This run uses the IHP SG13G2 PDK with a modified .lib file. The gates' delay, capacitance and power values were changed, so the results differ from those of the original IHP SG13G2. The other PDK files (.lef, .gds, wire RC) are unchanged.

`src/rtl/clk_meter_pkg.sv`:
```
// Shared types and default parameters for the clk_meter slow-clock checker.
package clk_meter_pkg;

    typedef enum logic [1:0] {
        IDLE = 2'd0,
        MEAS = 2'd1,
        LOST = 2'd2
    } state_t;

    localparam int DEF_CW         = 16;
    localparam int DEF_EXP_PERIOD = 100;
    localparam int DEF_TOL        = 2;
    localparam int DEF_LOCK_CNT   = 4;
    localparam int DEF_TIMEOUT    = 256;

endpackage

```
`src/rtl/clk_meter_sync.sv`:
```
// Synchronizes in_clk into the clk domain and emits registered rise/fall pulses.
// Optional glitch filter on the synchronized level: CLK_METER_GLITCH_FILTER_EN.
module clk_meter_sync (
    input  logic clk,
    input  logic rst,
    input  logic in_clk,
    output logic rise,
    output logic fall
);

    logic r_s1, r_s2, r_s3;
    logic r_rise, r_fall;
    logic w_lvl;

`ifdef CLK_METER_GLITCH_FILTER_EN
    logic r_filt;

    // Level follows only when the two newest samples agree and differ from it.
    always_ff @(posedge clk) begin
        if (rst) begin
            r_filt <= 1'b0;
        end else if ((r_s1 == r_s2) && (r_s2 != r_filt)) begin
            r_filt <= r_s2;
        end
    end

    assign w_lvl = r_filt;
`else
    assign w_lvl = r_s2;
`endif

    always_ff @(posedge clk) begin
        if (rst) begin
            r_s1   <= 1'b0;
            r_s2   <= 1'b0;
            r_s3   <= 1'b0;
            r_rise <= 1'b0;
            r_fall <= 1'b0;
        end else begin
            r_s1   <= in_clk;
            r_s2   <= r_s1;
            r_s3   <= w_lvl;
            r_rise <= w_lvl & ~r_s3;
            r_fall <= ~w_lvl & r_s3;
        end
    end

    assign rise = r_rise;
    assign fall = r_fall;

endmodule

```
`src/rtl/clk_meter.sv`:
```
// Measures period/high time of an asynchronous slow clock, tracks lock and loss.
// Build option: CLK_METER_GLITCH_FILTER_EN (handled inside clk_meter_sync).
module clk_meter
    import clk_meter_pkg::*;
#(
    parameter int CW         = DEF_CW,
    parameter int EXP_PERIOD = DEF_EXP_PERIOD,
    parameter int TOL        = DEF_TOL,
    parameter int LOCK_CNT   = DEF_LOCK_CNT,
    parameter int TIMEOUT    = DEF_TIMEOUT
) (
    input  logic          clk,
    input  logic          rst,
    input  logic          in_clk,
    output logic [CW-1:0] period_o,
    output logic [CW-1:0] high_o,
    output logic          meas_valid,
    output logic          locked,
    output logic          lost
);

    localparam int CW1 = CW + 1;
    localparam int GW  = $clog2(LOCK_CNT + 1);

    localparam logic [CW-1:0]         TIMEOUT_C = CW'(TIMEOUT);
    localparam logic [GW-1:0]         LOCK_C    = GW'(LOCK_CNT);
    localparam logic signed [CW1-1:0] EXP_S     = CW1'(EXP_PERIOD);
    localparam logic signed [CW1-1:0] TOL_S     = CW1'(TOL);

    logic                  w_rise, w_fall;
    logic [CW-1:0]         r_per_cnt, r_hi_cap;
    logic [CW-1:0]         r_period, r_high;
    logic                  r_valid, r_locked, r_lost;
    logic [GW-1:0]         r_good_cnt, w_good_nxt;
    logic signed [CW1-1:0] w_diff;
    logic                  w_good;
    state_t                r_state;

    clk_meter_sync u_sync (
        .clk    (clk),
        .rst    (rst),
        .in_clk (in_clk),
        .rise   (w_rise),
        .fall   (w_fall)
    );

    // Cycles since the last rise; reads the full period on the next rise.
    always_ff @(posedge clk) begin
        if (rst) begin
            r_per_cnt <= '0;
        end else if (w_rise) begin
            r_per_cnt <= CW'(1);
        end else if (r_per_cnt != TIMEOUT_C) begin
            r_per_cnt <= r_per_cnt + CW'(1);
        end
    end

    always_ff @(posedge clk) begin
        if (rst) begin
            r_hi_cap <= '0;
        end else if (w_fall) begin
            r_hi_cap <= r_per_cnt;
        end
    end

    // One extra bit keeps the signed difference from wrapping.
    assign w_diff     = $signed({1'b0, r_per_cnt}) - EXP_S;
    assign w_good     = (w_diff <= TOL_S) && (w_diff >= -TOL_S);
    assign w_good_nxt = (r_good_cnt == LOCK_C) ? LOCK_C : r_good_cnt + GW'(1);

    always_ff @(posedge clk) begin
        if (rst) begin
            r_state    <= IDLE;
            r_period   <= '0;
            r_high     <= '0;
            r_valid    <= 1'b0;
            r_locked   <= 1'b0;
            r_lost     <= 1'b0;
            r_good_cnt <= '0;
        end else begin
            r_valid <= 1'b0;
            case (r_state)
                IDLE: begin
                    if (w_rise) r_state <= MEAS;
                end
                MEAS: begin
                    if (w_rise) begin
                        r_period <= r_per_cnt;
                        r_high   <= r_hi_cap;
                        r_valid  <= 1'b1;
                        if (w_good) begin
                            r_good_cnt <= w_good_nxt;
                            r_locked   <= (w_good_nxt == LOCK_C);
                        end else begin
                            r_good_cnt <= '0;
                            r_locked   <= 1'b0;
                        end
                    end else if (r_per_cnt == TIMEOUT_C) begin
                        r_state    <= LOST;
                        r_lost     <= 1'b1;
                        r_locked   <= 1'b0;
                        r_good_cnt <= '0;
                    end
                end
                LOST: begin
                    // Re-arm only; the first period after loss is partial.
                    if (w_rise) begin
                        r_state <= MEAS;
                        r_lost  <= 1'b0;
                    end
                end
                default: r_state <= IDLE;
            endcase
        end
    end

    assign period_o   = r_period;
    assign high_o     = r_high;
    assign meas_valid = r_valid;
    assign locked     = r_locked;
    assign lost       = r_lost;

endmodule

```
`config.mk`:
```
export PLATFORM = ihp-sg13g2
export DESIGN_NAME = clk_meter
export DESIGN_NICKNAME = d
export VERILOG_FILES = /design/src/rtl/clk_meter_pkg.sv /design/src/rtl/clk_meter_sync.sv /design/src/rtl/clk_meter.sv
export SDC_FILE = /design/constraint.sdc
export NUM_CORES = 1
export LEC_CHECK = 0
export CORE_MARGIN = 25
export CORE_UTILIZATION = 36
export DETAILED_ROUTE_END_ITERATION = 12
export DONT_BUFFER_PORTS = 1
export LIB_FILES = /design/modified/sg13g2_stdcell_typ_1p20V_25C.lib
export PLACE_DENSITY = 0.52
export REMOVE_ABC_BUFFERS = 1
export SYNTH_ARGS = -nofsm -noshare
export SYNTH_HDL_FRONTEND = slang
export SYNTH_HIERARCHICAL = 1
export SYNTH_SLANG_ARGS = --single-unit
```
`constraint.sdc`:
```
create_clock -name clk -period 5.2 [get_ports clk]
set_input_delay 0.52 -clock clk [delete_from_list [all_inputs] [get_ports clk]]
set_output_delay 0.52 -clock clk [all_outputs]
set_load 0.05 [all_outputs]
```
`ihp-sg13g2_excerpts/config.mk`:
```
# From ihp-sg13g2/config.mk (excerpt)
# A value set with ?= is a default, which the design's own settings replace.
export DONT_USE_CELLS += \
sg13g2_lgcp_1 \
sg13g2_sighold \
sg13g2_slgcp_1 \
sg13g2_dfrbp_2
export MIN_ROUTING_LAYER    ?= Metal2
export MAX_ROUTING_LAYER    ?= Metal5
```
`ihp-sg13g2_excerpts/tech.lef`:
```
# From ihp-sg13g2/lef/sg13g2_tech.lef (excerpt)
LAYER Metal2
  TYPE ROUTING ;
  DIRECTION VERTICAL ;
  PITCH 0.48 ;
  WIDTH 0.20 ;
END Metal2
LAYER Metal3
  TYPE ROUTING ;
  DIRECTION HORIZONTAL ;
  PITCH 0.42 ;
  WIDTH 0.20 ;
END Metal3
LAYER Metal4
  TYPE ROUTING ;
  DIRECTION VERTICAL ;
  PITCH 0.48 ;
  WIDTH 0.20 ;
END Metal4
LAYER Metal5
  TYPE ROUTING ;
  DIRECTION HORIZONTAL ;
  PITCH 0.42 ;
  WIDTH 0.20 ;
END Metal5
# From ihp-sg13g2/lef/sg13g2_stdcell.lef (excerpt)
SITE CoreSite
  CLASS CORE ;
  SIZE 0.48 BY 3.78 ;
END CoreSite
```
`ihp-sg13g2_excerpts/setRC.tcl`:
```
# From ihp-sg13g2/setRC.tcl (excerpt)
# kohm/um and pF/um, for estimates until the routed wires are extracted.
set_layer_rc -layer Metal2 -resistance 2.53519E-03 -capacitance 1.69121E-04
set_layer_rc -layer Metal3 -resistance 1.54329E-03 -capacitance 1.82832E-04
set_layer_rc -layer Metal4 -resistance 6.31424E-04 -capacitance 1.66454E-04
set_layer_rc -layer Metal5 -resistance 6.84051E-04 -capacitance 8.57431E-05
set_wire_rc -signal -resistance 2.07259E-03 -capacitance 1.73072E-04
set_wire_rc -clock -resistance 2.48603E-03 -capacitance 1.44812E-04
```
`ihp-sg13g2_excerpts/modified/cells.lib`:
```
/* Modified .lib (not the original IHP SG13G2 values) */
/* An excerpt, not the whole library; the values are the modified ones that the flow read. It holds,
   for a selection of cell families, the type with the most instances after synthesis of run 1. Some
   cells of the worst setup path after layout of run 1 are included. Delay tables are given for some
   arcs of that path, cut to the rows and columns near its slews and loads. Of an arc's conditions,
   only those that set its delay on the path are kept. The other tables are samples, cut to their
   first index points. Everything else is left out. */
/* /design/modified/sg13g2_stdcell_typ_1p20V_25C.lib (modified) */
library (sg13g2_stdcell_typ_1p20V_25C) {
  delay_model : table_lookup;
  capacitive_load_unit (1,pf);
  leakage_power_unit : "1pW";
  time_unit : "1ns";
  voltage_unit : "1V";
  nom_voltage : 1.2;
  power_lut_template (POWER_7x7ds1) {
    variable_1 : input_transition_time;
    variable_2 : total_output_net_capacitance;
  }
  lu_table_template (TIMING_DELAY_7x7ds1) {
    variable_1 : input_net_transition;
    variable_2 : total_output_net_capacitance;
  }
  power_lut_template (passive_POWER_7x1ds1) {
    variable_1 : input_transition_time;
  }
  cell (sg13g2_a21oi_1) {
    area : 9.072;
    cell_leakage_power : 76.6996;
    pin (Y) {
      direction : "output";
      function : "!((A1*A2)+B1)";
      timing () {
        related_pin : "B1";
        timing_sense : negative_unate;
        timing_type : combinational;
        when : "(A1 * !A2)";
        cell_fall (TIMING_DELAY_7x7ds1) {
          index_1 ("0.3294, 0.6408");
          index_2 ("0.001, 0.0234");
          values ( \
            "0.126309, 0.370093", \
            "0.161633, 0.50587" \
          );
        }
      }
      internal_power () {
        related_pin : "B1";
        rise_power (POWER_7x7ds1) {
          index_1 ("0.0186, 0.0966, 0.174");
          index_2 ("0.001, 0.0234");
          values ( \
            "0.00136696, 0.0016397", \
            "0.00133073, 0.00148801", \
            "0.0014246, 0.00144134" \
          );
        }
      }
    }
    pin (A1) {
      direction : "input";
      capacitance : 0.00388796;
      rise_capacitance : 0.00385184;
      fall_capacitance : 0.00392408;
    }
    pin (A2) {
      direction : "input";
      capacitance : 0.00393384;
      rise_capacitance : 0.00399361;
      fall_capacitance : 0.00387408;
    }
    pin (B1) {
      direction : "input";
      capacitance : 0.00371299;
      rise_capacitance : 0.00380395;
      fall_capacitance : 0.00362205;
    }
  }
  cell (sg13g2_and2_1) {
    area : 9.072;
    cell_leakage_power : 96.327;
    pin (X) {
      direction : "output";
      function : "(A*B)";
      timing () {
        related_pin : "A";
        timing_sense : positive_unate;
        timing_type : combinational;
        cell_rise (TIMING_DELAY_7x7ds1) {
          index_1 ("0.0186, 0.0966");
          index_2 ("0.001, 0.0234, 0.039");
          values ( \
            "0.123313, 0.251253, 0.33254", \
            "0.183186, 0.312936, 0.394082" \
          );
        }
      }
    }
    pin (A) {
      direction : "input";
      capacitance : 0.00348331;
      rise_capacitance : 0.00348579;
      fall_capacitance : 0.00348081;
    }
    pin (B) {
      direction : "input";
      capacitance : 0.00347448;
      rise_capacitance : 0.00354762;
      fall_capacitance : 0.00340135;
    }
  }
  cell (sg13g2_buf_1) {
    area : 7.2576;
    cell_leakage_power : 51.849;
    pin (X) {
      direction : "output";
      function : "A";
      timing () {
        related_pin : "A";
        timing_sense : positive_unate;
        timing_type : combinational;
        cell_rise (TIMING_DELAY_7x7ds1) {
          index_1 ("0.0966, 0.174, 0.3294, 0.6408");
          index_2 ("0.0234, 0.039, 0.0648, 0.108");
          values ( \
            "0.277564, 0.358747, 0.492323, 0.716145", \
            "0.317649, 0.398678, 0.532479, 0.756001", \
            "0.377029, 0.457906, 0.591102, 0.814362", \
            "0.463155, 0.543338, 0.676365, 0.898795" \
          );
        }
      }
    }
    pin (A) {
      direction : "input";
      capacitance : 0.00233129;
      rise_capacitance : 0.00236151;
      fall_capacitance : 0.00230107;
    }
  }
  cell (sg13g2_dfrbpq_1) {
    area : 48.9888;
    cell_leakage_power : 372.677;
    pin (Q) {
      direction : "output";
      function : "IQ";
      timing () {
        related_pin : "CLK";
        timing_sense : non_unate;
        timing_type : rising_edge;
        cell_rise (TIMING_DELAY_7x7ds1) {
          index_1 ("0.0186, 0.0966, 0.174");
          index_2 ("0.001, 0.0234");
          values ( \
            "0.17038, 0.241496", \
            "0.211332, 0.283075", \
            "0.239312, 0.310923" \
          );
        }
      }
    }
    pin (CLK) {
      direction : "input";
      capacitance : 0.00373907;
      rise_capacitance : 0.00400862;
      fall_capacitance : 0.00342459;
      internal_power () {
        rise_power (passive_POWER_7x1ds1) {
          index_1 ("0.0186, 0.0966, 0.174");
          values ( \
            "0.00916884, 0.00884821, 0.00887013" \
          );
        }
      }
    }
    pin (D) {
      direction : "input";
      capacitance : 0.00191649;
      rise_capacitance : 0.00190287;
      fall_capacitance : 0.00193012;
    }
    pin (RESET_B) {
      direction : "input";
      capacitance : 0.00686699;
      rise_capacitance : 0.0068804;
      fall_capacitance : 0.00685581;
    }
    ff (IQ,IQN) {
      clear : "RESET_B'";
      clocked_on : "CLK";
      next_state : "D";
    }
  }
  cell (sg13g2_dlygate4sd3_1) {
    area : 16.3296;
    pin (X) {
      direction : "output";
      function : "A";
      timing () {
        related_pin : "A";
        timing_sense : positive_unate;
        timing_type : combinational;
        cell_rise (TIMING_DELAY_7x7ds1) {
          index_1 ("0.0186, 0.0966, 0.174");
          index_2 ("0.001, 0.0234");
          values ( \
            "0.641795, 0.786696", \
            "0.717344, 0.862316", \
            "0.773154, 0.917971" \
          );
        }
      }
    }
    pin (A) {
      direction : "input";
      capacitance : 0.0015468;
      rise_capacitance : 0.00152765;
      fall_capacitance : 0.00156596;
    }
  }
  cell (sg13g2_inv_1) {
    area : 5.4432;
    cell_leakage_power : 27.0914;
    pin (Y) {
      direction : "output";
      function : "!(A)";
      timing () {
        related_pin : "A";
        timing_sense : negative_unate;
        timing_type : combinational;
        cell_rise (TIMING_DELAY_7x7ds1) {
          index_1 ("0.0186, 0.0966");
          index_2 ("0.001, 0.0234");
          values ( \
            "0.0257059, 0.106121", \
            "0.0497917, 0.159224" \
          );
        }
      }
    }
    pin (A) {
      direction : "input";
      capacitance : 0.0028101;
      rise_capacitance : 0.00286082;
      fall_capacitance : 0.0027594;
    }
  }
  cell (sg13g2_mux2_1) {
    area : 18.144;
    cell_leakage_power : 108.389;
    pin (X) {
      direction : "output";
      function : "(!S*A0)+(S*A1)";
      timing () {
        related_pin : "A0";
        timing_sense : positive_unate;
        timing_type : combinational;
        cell_rise (TIMING_DELAY_7x7ds1) {
          index_1 ("0.0186, 0.0966");
          index_2 ("0.001, 0.0234");
          values ( \
            "0.122865, 0.232691", \
            "0.178094, 0.288438" \
          );
        }
      }
    }
    pin (A0) {
      direction : "input";
      capacitance : 0.00289177;
      rise_capacitance : 0.00293593;
      fall_capacitance : 0.0028476;
    }
    pin (A1) {
      direction : "input";
      capacitance : 0.00299999;
      rise_capacitance : 0.00304398;
      fall_capacitance : 0.00295601;
    }
    pin (S) {
      direction : "input";
      capacitance : 0.00525232;
      rise_capacitance : 0.00530045;
      fall_capacitance : 0.00520419;
    }
  }
  cell (sg13g2_nand2_1) {
    area : 7.2576;
    cell_leakage_power : 47.9349;
    pin (Y) {
      direction : "output";
      function : "!(A*B)";
      timing () {
        related_pin : "A";
        timing_sense : negative_unate;
        timing_type : combinational;
        cell_rise (TIMING_DELAY_7x7ds1) {
          index_1 ("0.0186, 0.0966, 0.174");
          index_2 ("0.001, 0.0234");
          values ( \
            "0.0311237, 0.118999", \
            "0.0598767, 0.177433", \
            "0.0742256, 0.223732" \
          );
        }
      }
      internal_power () {
        related_pin : "B";
        rise_power (POWER_7x7ds1) {
          index_1 ("0.0186, 0.0966, 0.174");
          index_2 ("0.001, 0.0234");
          values ( \
            "0.00170715, 0.00183627", \
            "0.00157364, 0.00171714", \
            "0.00167546, 0.00166317" \
          );
        }
      }
    }
    pin (A) {
      direction : "input";
      capacitance : 0.00268391;
      rise_capacitance : 0.00272271;
      fall_capacitance : 0.00264512;
    }
    pin (B) {
      direction : "input";
      capacitance : 0.00276965;
      rise_capacitance : 0.00287931;
      fall_capacitance : 0.00265999;
    }
  }
  cell (sg13g2_nor2_1) {
    area : 7.2576;
    cell_leakage_power : 43.9495;
    pin (Y) {
      direction : "output";
      function : "!(A+B)";
      timing () {
        related_pin : "A";
        timing_sense : negative_unate;
        timing_type : combinational;
        cell_rise (TIMING_DELAY_7x7ds1) {
          index_1 ("0.0186, 0.0966, 0.174");
          index_2 ("0.001, 0.0234, 0.039");
          values ( \
            "0.0528544, 0.217875, 0.330997", \
            "0.0826694, 0.25709, 0.370592", \
            "0.0988697, 0.291307, 0.406257" \
          );
        }
      }
    }
    pin (A) {
      direction : "input";
      capacitance : 0.00361841;
      rise_capacitance : 0.00358449;
      fall_capacitance : 0.00365232;
    }
    pin (B) {
      direction : "input";
      capacitance : 0.00347368;
      rise_capacitance : 0.0035614;
      fall_capacitance : 0.00338595;
    }
  }
  cell (sg13g2_o21ai_1) {
    area : 9.072;
    cell_leakage_power : 59.5208;
    pin (Y) {
      direction : "output";
      function : "!((A1+A2)*B1)";
      timing () {
        related_pin : "A1";
        timing_sense : negative_unate;
        timing_type : combinational;
        cell_rise (TIMING_DELAY_7x7ds1) {
          index_1 ("0.0186, 0.0966, 0.174");
          index_2 ("0.001, 0.0234");
          values ( \
            "0.0862255, 0.288479", \
            "0.122999, 0.330281", \
            "0.14691, 0.366057" \
          );
        }
      }
    }
    pin (A1) {
      direction : "input";
      capacitance : 0.00407958;
      rise_capacitance : 0.00419166;
      fall_capacitance : 0.00396749;
    }
    pin (A2) {
      direction : "input";
      capacitance : 0.00404213;
      rise_capacitance : 0.00426832;
      fall_capacitance : 0.00381593;
    }
    pin (B1) {
      direction : "input";
      capacitance : 0.00388365;
      rise_capacitance : 0.00399254;
      fall_capacitance : 0.00377476;
    }
  }
  cell (sg13g2_or2_1) {
    area : 9.072;
    cell_leakage_power : 41.3622;
    pin (X) {
      direction : "output";
      function : "(A+B)";
      timing () {
        related_pin : "A";
        timing_sense : positive_unate;
        timing_type : combinational;
        cell_rise (TIMING_DELAY_7x7ds1) {
          index_1 ("0.0186, 0.0966, 0.174");
          index_2 ("0.001, 0.0234, 0.039");
          values ( \
            "0.0896231, 0.194522, 0.263581", \
            "0.148713, 0.254445, 0.323587", \
            "0.18682, 0.293934, 0.363011" \
          );
        }
      }
    }
    pin (A) {
      direction : "input";
      capacitance : 0.00251812;
      rise_capacitance : 0.00250849;
      fall_capacitance : 0.00252775;
    }
    pin (B) {
      direction : "input";
      capacitance : 0.00234306;
      rise_capacitance : 0.00239594;
      fall_capacitance : 0.00229018;
    }
  }
  cell (sg13g2_tiehi) {
    area : 7.2576;
    cell_leakage_power : 30.775;
    pin (L_HI) {
      direction : "output";
      function : "1";
    }
  }
  cell (sg13g2_xor2_1) {
    area : 14.5152;
    cell_leakage_power : 105.346;
    pin (X) {
      direction : "output";
      function : "(A^B)";
      timing () {
        related_pin : "A";
        timing_sense : non_unate;
        timing_type : combinational;
        cell_rise (TIMING_DELAY_7x7ds1) {
          index_1 ("0.0186, 0.0966, 0.174");
          index_2 ("0.001, 0.0234");
          values ( \
            "0.105707, 0.343201", \
            "0.157211, 0.402781", \
            "0.18873, 0.452934" \
          );
        }
      }
    }
    pin (A) {
      direction : "input";
      capacitance : 0.00551546;
      rise_capacitance : 0.0055811;
      fall_capacitance : 0.0054498;
    }
    pin (B) {
      direction : "input";
      capacitance : 0.00493019;
      rise_capacitance : 0.0050081;
      fall_capacitance : 0.00485227;
    }
  }
}
```
The following results are with the modified .lib, not the original.
# Cells and area after synthesis of run 1, for the excerpt's cell types
# synth_cells_by_type
cell,n,area_um2
nand2_1,87,631.4
dfrbpq_1,77,3772.1
a21oi_1,53,480.8
nor2_1,18,130.6
buf_1,17,123.4
xor2_1,12,174.2
o21ai_1,9,81.6
and2_1,7,63.5
inv_1,4,21.8
or2_1,2,18.1
tiehi,2,14.5
mux2_1,1,18.1
types not in the excerpt (15),65,727.5
all cells,354,6257.8

# Cell delays on the worst setup path of the routed design of run 1
# Loads are pin plus wire capacitance. Wire resistance can move a delay away from a plain table lookup.
# layout_launch
kind,in2reg
input_arrival_ns,0.5200
# layout_arcs
cell,arc,edges,input_wire_delay_ns,in_slew_ns,fanout,output_load_pF,arc_delay_ns
dlygate4sd3_1,A to X,rise to rise,0.0004,0.0008,1,0.0086,0.6735
buf_1,A to X,rise to rise,0.0002,0.1010,4,0.0339,0.3340
buf_1,A to X,rise to rise,0.0000,0.2676,4,0.0346,0.4110
buf_1,A to X,rise to rise,0.0008,0.2741,8,0.0465,0.4753
buf_1,A to X,rise to rise,0.0000,0.3626,8,0.0480,0.5130
a21oi_1,B1 to Y,rise to fall,0.0004,0.3739,1,0.0046,0.1730
# layout_path_end
t_arrival_ns,3.1015
required_time_ns,5.7360
slack_ns,2.6345

The following results are with the modified .lib, not the original.
==> reports/qor.yml, run 1 <==
drt_iter0_drc: 150
grt_pass1_vias: 2524
timing.final.crit_period_ps: 2570
drc: 0
grt_remaining_overflow: 0
p_seq_frac: 0.641
synthTopCellsByArea: "dfrbpq_1 60%, nand2_1 10%, a21oi_1 7.7%, nand2b_1 2.9%, xor2_1 2.8%"
vdd_drop_max_uv: 2660
dp_hpwl_um: 7320
rsz0062_at_grt: "no"
worstSetupPathType: "input port to flip-flop"
io_buffers: 0
areaGrowthSynthToFinish_pct: 16.4
clkSinkCount: 77
io_pins: 38
worst_path_dominant_cell_family: "buffers and inverters"
max_freq_mhz: 390
critPathCaptureType: "flip-flop"
fp.coreArea_sq_um: 16800
yosysTopAreaCellShare: 0.603
arrival_ps: 3100
seq_area_frac_synth: 0.603
fin_crit_sh: 0.493
ys_types: 27
n_antenna_cell: 0
start_kind: "input port"
clockBufferDepth: 2
grt_pass1_wl_um: 16400
wire_per_inst_um: 23.3
clkSlewWorstSetupHoldPaths_ps: 80
dieArea_sq_um: 33100
cp_data_required_time_ps: 5740
hold_viol_final: 0
crit_top_cell: "buf_1"
drv_fanout: 1
cts_resized: 0
critPathSlowestCell: "dlygate4sd3_1"
cts_tree: "built"
gp_congestion: 0.483
p_int_mw: 0.835
grt_max_degree: 59
row_count: 34
fin_nets: 461
utilization: 0.432
path_max_fanout: 8
vias_per_cell: 5.39
ctsHoldBuffers: 3
die_x_um: 182
yosysWarnings: 4
dieHeight_um: 182
synth.avg_cell_area_sq_um: 17.7
p_leak_nw: 336
drive_above_1_share: 0.0501
status: "finished with violations"
power_frac_clock: 0.335
final.fill_count: 1043
maxSlewViolCount: 0
hold_class: "flip-flop to flip-flop"
combPwrFrac: 0.024
failed_checks: "max-fanout violations"
synth.cell_area_sq_um: 6260
numCtsBuffers: 17
routed_wl_um: 10700
grt_use_total: 0.0440
slew_headroom: 0.843
clk_root_buffer_cell: "buf_4"
htreeDepth: 4
firstDrtPassIters: 4
seq_area_sq_um: 3770
antenna_found_initial: 0
fin_tns_setup_ps: 0
setup_viol: 0
path_buf_inv: 5
cts_setup_buffers: 0
ant_nets: 0
switching_share: 0.192
multiInputGateArea_sq_um: 2230
p_per_area_nw_per_um2: 142
cp_cell_sequence: "dlygate4sd3_1 -> buf_1 -> buf_1 -> buf_1 -> buf_1 -> a21oi_1"
initial_utilization: 0.372
worst_pin_slew_ps: 394
vias: 2473
max_stage_delay_ps: 670
fin_skew_ps: 4.67
yosysTopAreaCell: "dfrbpq_1"
p_sw_mw: 0.198
ys_ff_latch: 77
maxCapViolations: 0
synth_cells: 354
tap_cells: 0
clk_latency_ps: 700
## metrics by stage
stage,std cells,area (sq um),setup WS [ps],hold slack [ps],total power [mW]
global route,459,7280,2400,324,1.07
floorplan,408,6580,3330,269,0.691
detailed placement,424,6700,2890,286,0.694
CTS,447,7190,2230,19.3,1.04
global placement,424,6700,2920,281,0.694
finish,459,7280,2630,306,1.03
## path summary, 6_finish.rpt
kind / slack, ps / to / from / cells past startpoint
max: 2630 / high_o[13] / rst / 6
max reg2reg: 2900 / period_o[10] / r_state[0] / 7
min: 310 / u_sync/fall / u_sync/r_s2 / 1
min reg2reg: 310 / u_sync/fall / u_sync/r_s2 / 1
## cell families after synthesis
logic type,count (synthesis),synth area share
buf+inv,25,0.0383
flops,77,0.603
simple gates,168,0.220
mux,1,0.00290
compound gates,65,0.0963
other cells,2,0.00232
xor+xnor,16,0.0371
## cells in the final DEF, fill, tap and decap left out, types with 9 or more instances in the layout
cell	synthesis	layout
nor2_1	18	18
a21oi_1	53	53
xor2_1	12	12
buf_1	17	27
nand2_1	87	87
o21ai_1	9	9
buf_8	4	16
tiehi	2	77
dfrbpq_1	77	77
nand2b_1	20	20
## registers in the layout (all words and copies together) (netlist names)
| register | cells |
|---|---|
| high_o | 16 |
| locked | 1 |
| lost | 1 |
| meas_valid | 1 |
| period_o | 16 |
| r_good_cnt | 3 |
| r_hi_cap | 16 |
| r_per_cnt | 16 |
| r_state | 2 |
| u_sync/fall | 1 |
| u_sync/r_s1 | 1 |
| u_sync/r_s2 | 1 |
| u_sync/r_s3 | 1 |
| u_sync/rise | 1 |
## final cells by class
cell class | count | area share
Clock buffer | 20 | 0.0598
Inverter | 4 | 0.00299
Multi-Input combinational cell | 250 | 0.307
Sequential cell | 77 | 0.518
Tie cell | 77 | 0.0768
Timing Repair Buffer | 31 | 0.0359
## power groups by stage
stage / Combinational [mW] / Clock (mW) / Sequential (mW)
after floorplan: 0.0135 / 0 / 0.677
after global placement: 0.0159 / 0 / 0.678
after detailed placement: 0.0160 / 0 / 0.678
after CTS: 0.0219 / 0.361 / 0.661
after global routing: 0.0287 / 0.385 / 0.660
final: 0.0249 / 0.346 / 0.661
## layer usage
layer   share of wire  global-route usage  wire length [um]  up-vias
Metal3           0.43              0.0672              4630       18
Metal2           0.55               0.113              5920     1081
Metal1              -                   -                 -     1374
Metal4          0.011             0.00121               122        0
Metal5              0                   0                 0        -
## cell usage after synthesis
master / count
nand3_1: 6
and3_1: 1
nand4_1: 6
tiehi: 2
or2_1: 2
nor3_1: 4
and2_1: 7
a22oi_1: 1
mux2_1: 1
buf_1: 17
nor2_1: 18
or4_1: 1
nor4_1: 5
and3_2: 2
inv_1: 4
nor2b_2: 1
xor2_1: 12
xnor2_1: 4
nand2_1: 87
nand2b_1: 20
and4_1: 1
o21ai_1: 9
a221oi_1: 2
dfrbpq_1: 77
nor2b_1: 7
buf_8: 4
a21oi_1: 53
No activity file was read; power rests on OpenSTA's default activity.
==> inputs of run 2 (changes only) <==
Clock period 5.2 ns to 2.7 ns, I/O delays scaled along.
The following results are with the modified .lib, not the original.
==> run 2 against run 1 <==
The flow still finishes with violations (max-fanout violations). Combinational power grew 76%. Critical path depth is the same. Register-to-register slack got worse by 2700 ps. Die area unchanged. Power rose by 92%. Utilization increased by 2.2 points. First-iteration DRC count is 50% lower. Clock power up 93%. Sequential cell count did not move. Sequential power grew 92%. Sequential share of layout area fell by 2.5 points. Critical endpoint is now r_per_cnt[0]. Largest power group unchanged.
==> reports/qor.yml, run 2 (synthesized netlist as in run 1, its figures left out) <==
ant_nets: 0
clockBufferDepth: 2
areaGrowthSynthToFinish_pct: 22.2
routed_wl_um: 10500
maxSlewViolCount: 0
path_buf_inv: 1
final_common_cell: "nand2_1"
final.fill_count: 1043
path_max_fanout: 6
row_count: 34
cp_data_required_time_ps: 3270
worst_path_dominant_cell_family: "simple AND/OR/NAND/NOR gates"
grt_use_total: 0.0443
p_per_area_nw_per_um2: 260
antenna_found_initial: 0
wl_metal4_um: 190
n_antenna_cell: 0
metal2_length_um: 5620
fin_tns_setup_ps: 0
grt_pass1_vias: 2685
drc: 0
cts_setup_buffers: 0
dieArea_sq_um: 33100
maxCapViolations: 0
top_layer: "Metal4"
worstSetupPathType: "flip-flop to flip-flop"
worst_pin_slew_ps: 446
clk_root_buffer_cell: "buf_4"
clk_latency_ps: 700
hold_class: "input port to flip-flop"
drv_fanout: 1
htreeDepth: 4
instances_no_fill: 479
firstDrtPassIters: 4
gp_congestion: 0.486
dp_hpwl_um: 7060
rsz0062_at_grt: "no"
vias_per_cell: 5.31
failed_checks: "max-fanout violations"
cp_cell_sequence: "nor4_1 -> nand3_1 -> nor2_1 -> o21ai_1 -> nor2b_1 -> dlygate4sd3_1"
drive_above_1_share: 0.0585
grt_pass1_wl_um: 16600
numCtsBuffers: 17
io_buffers: 0
whs_ps: 341
hold_viol_final: 0
wire_per_inst_um: 21.9
drt_iter0_drc: 75
setup_viol: 0
status: "finished with violations"
critPathCaptureType: "flip-flop"
max_stage_delay_ps: 700
initial_utilization: 0.372
slew_headroom: 0.822
cts_tree: "built"
fin_skew_ps: 7.19
fp.coreArea_sq_um: 16800
dieHeight_um: 182
timing.final.crit_period_ps: 2450
die_x_um: 182
grt_remaining_overflow: 0
arrival_ps: 3020
fin_crit_sh: 0.908
max_freq_mhz: 408
start_kind: "flip-flop"
vias: 2545
tap_cells: 0
vdd_drop_max_uv: 3190
grt_max_degree: 37
fin_nets: 481
dp_cells: 426
route.metal3.wl_um: 4700
layout_common_cells: "86 x nand2_1, 77 x dfrbpq_1, 77 x tiehi"
critPathSlowestCell: "dlygate4sd3_1"
clkSlewWorstSetupHoldPaths_ps: 80
clkSinkCount: 77
reg2reg_slack_ps: 250
io_pins: 38
p_leak_nw: 326
run 2: cell type report:
type / instances / area, sq um / share of cell area
repair buffers: 51 / 621 / 0.0811
tie cells: 77 / 559 / 0.0731
clock buffers: 20 / 435 / 0.0569
flip-flops and latches: 77 / 3770 / 0.493
inverters: 4 / 21.8 / 0.00285
multi-input cells: 250 / 2240 / 0.293
run 2: worst paths after layout:
check,start,endpoint,cells after the start
max reg2reg,r_per_cnt[11],r_per_cnt[0],6
min reg2reg,r_hi_cap[9],high_o[9],2
min,rst,u_sync/r_s2,2
max,r_per_cnt[11],r_per_cnt[0],6
run 2: worst register-to-register path, delay by kind of cell (launching register included):
kind / cells / stage delay, ps
AND/OR/NAND/NOR: 4 / 1200
flip-flops: 1 / 280
AO/OA/AOI/OAI: 1 / 150
buffers and inverters: 1 / 700
run 2: repair_timing:
action / in CTS / in global routing
hold buffers: 27 / 0
hold endpoints to repair: 62 / 0
gates resized for setup: 0 / 3
endpoints found under the setup margin: 0 / 9
run 2: stage by stage:
| stage | worst slack [ps] | area [sq um] | power (mW) | utilization |
|---|---|---|---|---|
| 3_3_place_gp | 655 | 6720 | 1.34 | 0.399 |
| 2_1_floorplan | 828 | 6580 | 1.33 | - |
| 6_report | 248 | 7650 | 1.98 | 0.454 |
| 3_5_place_dp | 565 | 6720 | 1.34 | 0.399 |
| 5_1_grt | 56.6 | 7650 | 2.06 | 0.454 |
| 4_1_cts | 52.8 | 7600 | 2.01 | 0.451 |
run 2: power breakdown:
part	switching, mW	internal (mW)
Clock	0.338	0.329
Sequential	0.00540	1.27
Combinational	0.0333	0.0106
Total	0.377	1.61
run 2: per-layer routing:
layer / GRT usage / up-vias
Metal5: 0 / -
Metal4: 0.00121 / 0
Metal3: 0.0721 / 28
Metal2: 0.108 / 1101
Metal1: - / 1416
==> inputs of run 3 (changes only) <==
Settings changed: CORE_UTILIZATION 36 to 40, PLACE_DENSITY 0.52 to 0.57.
The following results are with the modified .lib, not the original.
==> run 3 against run 2 <==
The flow still finishes with violations (max-fanout violations). Critical path depth did not move. Clock power about the same. Critical endpoint is now r_good_cnt[0]. Largest power group unchanged. Sequential cell count unchanged. Register-to-register slack lost 120 ps. Setup slack lost 120 ps. Sequential power about the same.
==> reports/qor.yml, run 3 (synthesized netlist as in run 1, its figures left out) <==
hold_class: "input port to flip-flop"
startpoint: "r_per_cnt[11]"
vdd_drop_max_uv: 2570
failed_checks: "max-fanout violations"
fin_skew_ps: 4.44
clkSinkCount: 77
tap_cells: 0
rsz0062_at_grt: "no"
grt_max_degree: 38
multiInputGateArea_sq_um: 2260
gp_congestion: 0.486
vias: 2487
numCtsBuffers: 17
clk_latency_ps: 690
critPathSlowestCell: "dlygate4sd3_1"
htreeDepth: 4
utilization: 0.509
worst_pin_slew_ps: 394
final.fill_count: 887
maxSlewViolCount: 0
grt_pass1_vias: 2625
clk_root_buffer_cell: "buf_4"
status: "finished with violations"
fin_crit_sh: 0.951
layout_common_cells: "86 x nand2_1, 77 x dfrbpq_1, 77 x tiehi"
place_ws_ps: 615
fp.coreArea_sq_um: 15000
wl_metal4_um: 118
drt_iter0_drc: 88
worst_path_dominant_cell_family: "simple AND/OR/NAND/NOR gates"
fin_tns_setup_ps: 0
final_common_cell: "nand2_1"
max_freq_mhz: 389
io_pins: 38
row_count: 32
die_x_um: 175
worstSetupPathType: "flip-flop to flip-flop"
cp_cell_sequence: "nor4_2 -> nand3_1 -> o21ai_1 -> nand4_1 -> a21oi_1 -> dlygate4sd3_1"
grt_use_total: 0.0460
path_max_fanout: 6
routed_wl_um: 10100
p_leak_nw: 266
grt_remaining_overflow: 0
n_antenna_cell: 0
grt_pass1_wl_um: 16100
p_per_area_nw_per_um2: 259
drv_fanout: 1
arrival_ps: 3130
metal2_length_um: 5520
dieHeight_um: 175
antenna_found_initial: 0
vias_per_cell: 5.19
timing.final.crit_period_ps: 2570
fin_nets: 481
maxCapViolations: 0
seq_area_sq_um: 3770
ant_nets: 0
critPathCaptureType: "flip-flop"
areaGrowthSynthToFinish_pct: 22.4
slew_headroom: 0.843
firstDrtPassIters: 4
clockBufferDepth: 2
dp_hpwl_um: 6940
route.metal3.wl_um: 4480
initial_utilization: 0.416
hold_viol_final: 0
cts_tree: "built"
max_stage_delay_ps: 760
wire_per_inst_um: 21.1
io_buffers: 0
hold_start: "rst"
drc: 0
start_kind: "flip-flop"
fin_ws_ps: 132
path_buf_inv: 1
clkSlewWorstSetupHoldPaths_ps: 80
drive_above_1_share: 0.0585
dieArea_sq_um: 30700
cp_data_required_time_ps: 3260
r2r-start: "r_per_cnt[11]"
setup_viol: 0
[run 3: changes by cell type in the layout (fill, tap and decap cells not counted)]
cell / previous run / this run
buf_1: 21 / 24
buf_2: 3 / 1
nor4_1: 5 / 3
nor4_2: 0 / 2
a21oi_1: 53 / 52
a21oi_2: 0 / 1
dlygate4sd3_1: 27 / 26
nor2_1: 17 / 18
nor2_2: 1 / 0
[run 3: power breakdown]
part	switching (mW)	internal [mW]
sequential	0.00576	1.27
clock	0.336	0.328
combinational	0.0325	0.0104
[run 3: per-stage QoR]
stage | instance area, sq um | power, mW | cells | hold WS (ps)
floorplan | 6580 | 1.33 | 408 | 269
global placement | 6710 | 1.34 | 425 | 281
detailed placement | 6710 | 1.34 | 425 | 291
CTS | 7570 | 2.00 | 471 | 332
global route | 7660 | 2.06 | 479 | 328
finish | 7660 | 1.98 | 479 | 333
[run 3: layout make-up]
type	instances	area share
Inverter	4	0.00284
Sequential cell	77	0.493
Tie cell	77	0.0730
Clock buffer	20	0.0569
Multi-Input combinational cell	250	0.295
Timing Repair Buffer	51	0.0794
[run 3: worst paths after layout]
path | end | slack [ps] | depth (start not counted)
setup / recovery | r_good_cnt[0] | 130 | 6
hold reg to reg | high_o[3] | 400 | 2
hold / removal | u_sync/r_s1 | 330 | 2
setup reg to reg | r_good_cnt[0] | 130 | 6
[run 3: per-layer routing]
layer	vias to the layer above	part of all wire	global-route usage
Metal2	1062	0.55	0.114
Metal5	-	0	0
Metal4	0	0.012	0
Metal1	1404	-	-
Metal3	21	0.44	0.0741
[run 3: worst register-to-register path, delay by kind of cell, from the launching register on]
family                 cells  stage delay [ps]
and+or+nand+nor            3              850
buffers and inverters      1              760
AOI/OAI and AO/OA          2              540
DFF                        1              280
[run 3: timing repair]
item / in CTS / in global routing
hold buffers: 26 / 0
setup buffers: 0 / 2
endpoints found under the hold margin: 64 / 0
resized for setup: 0 / 5
setup endpoints to repair: 0 / 13
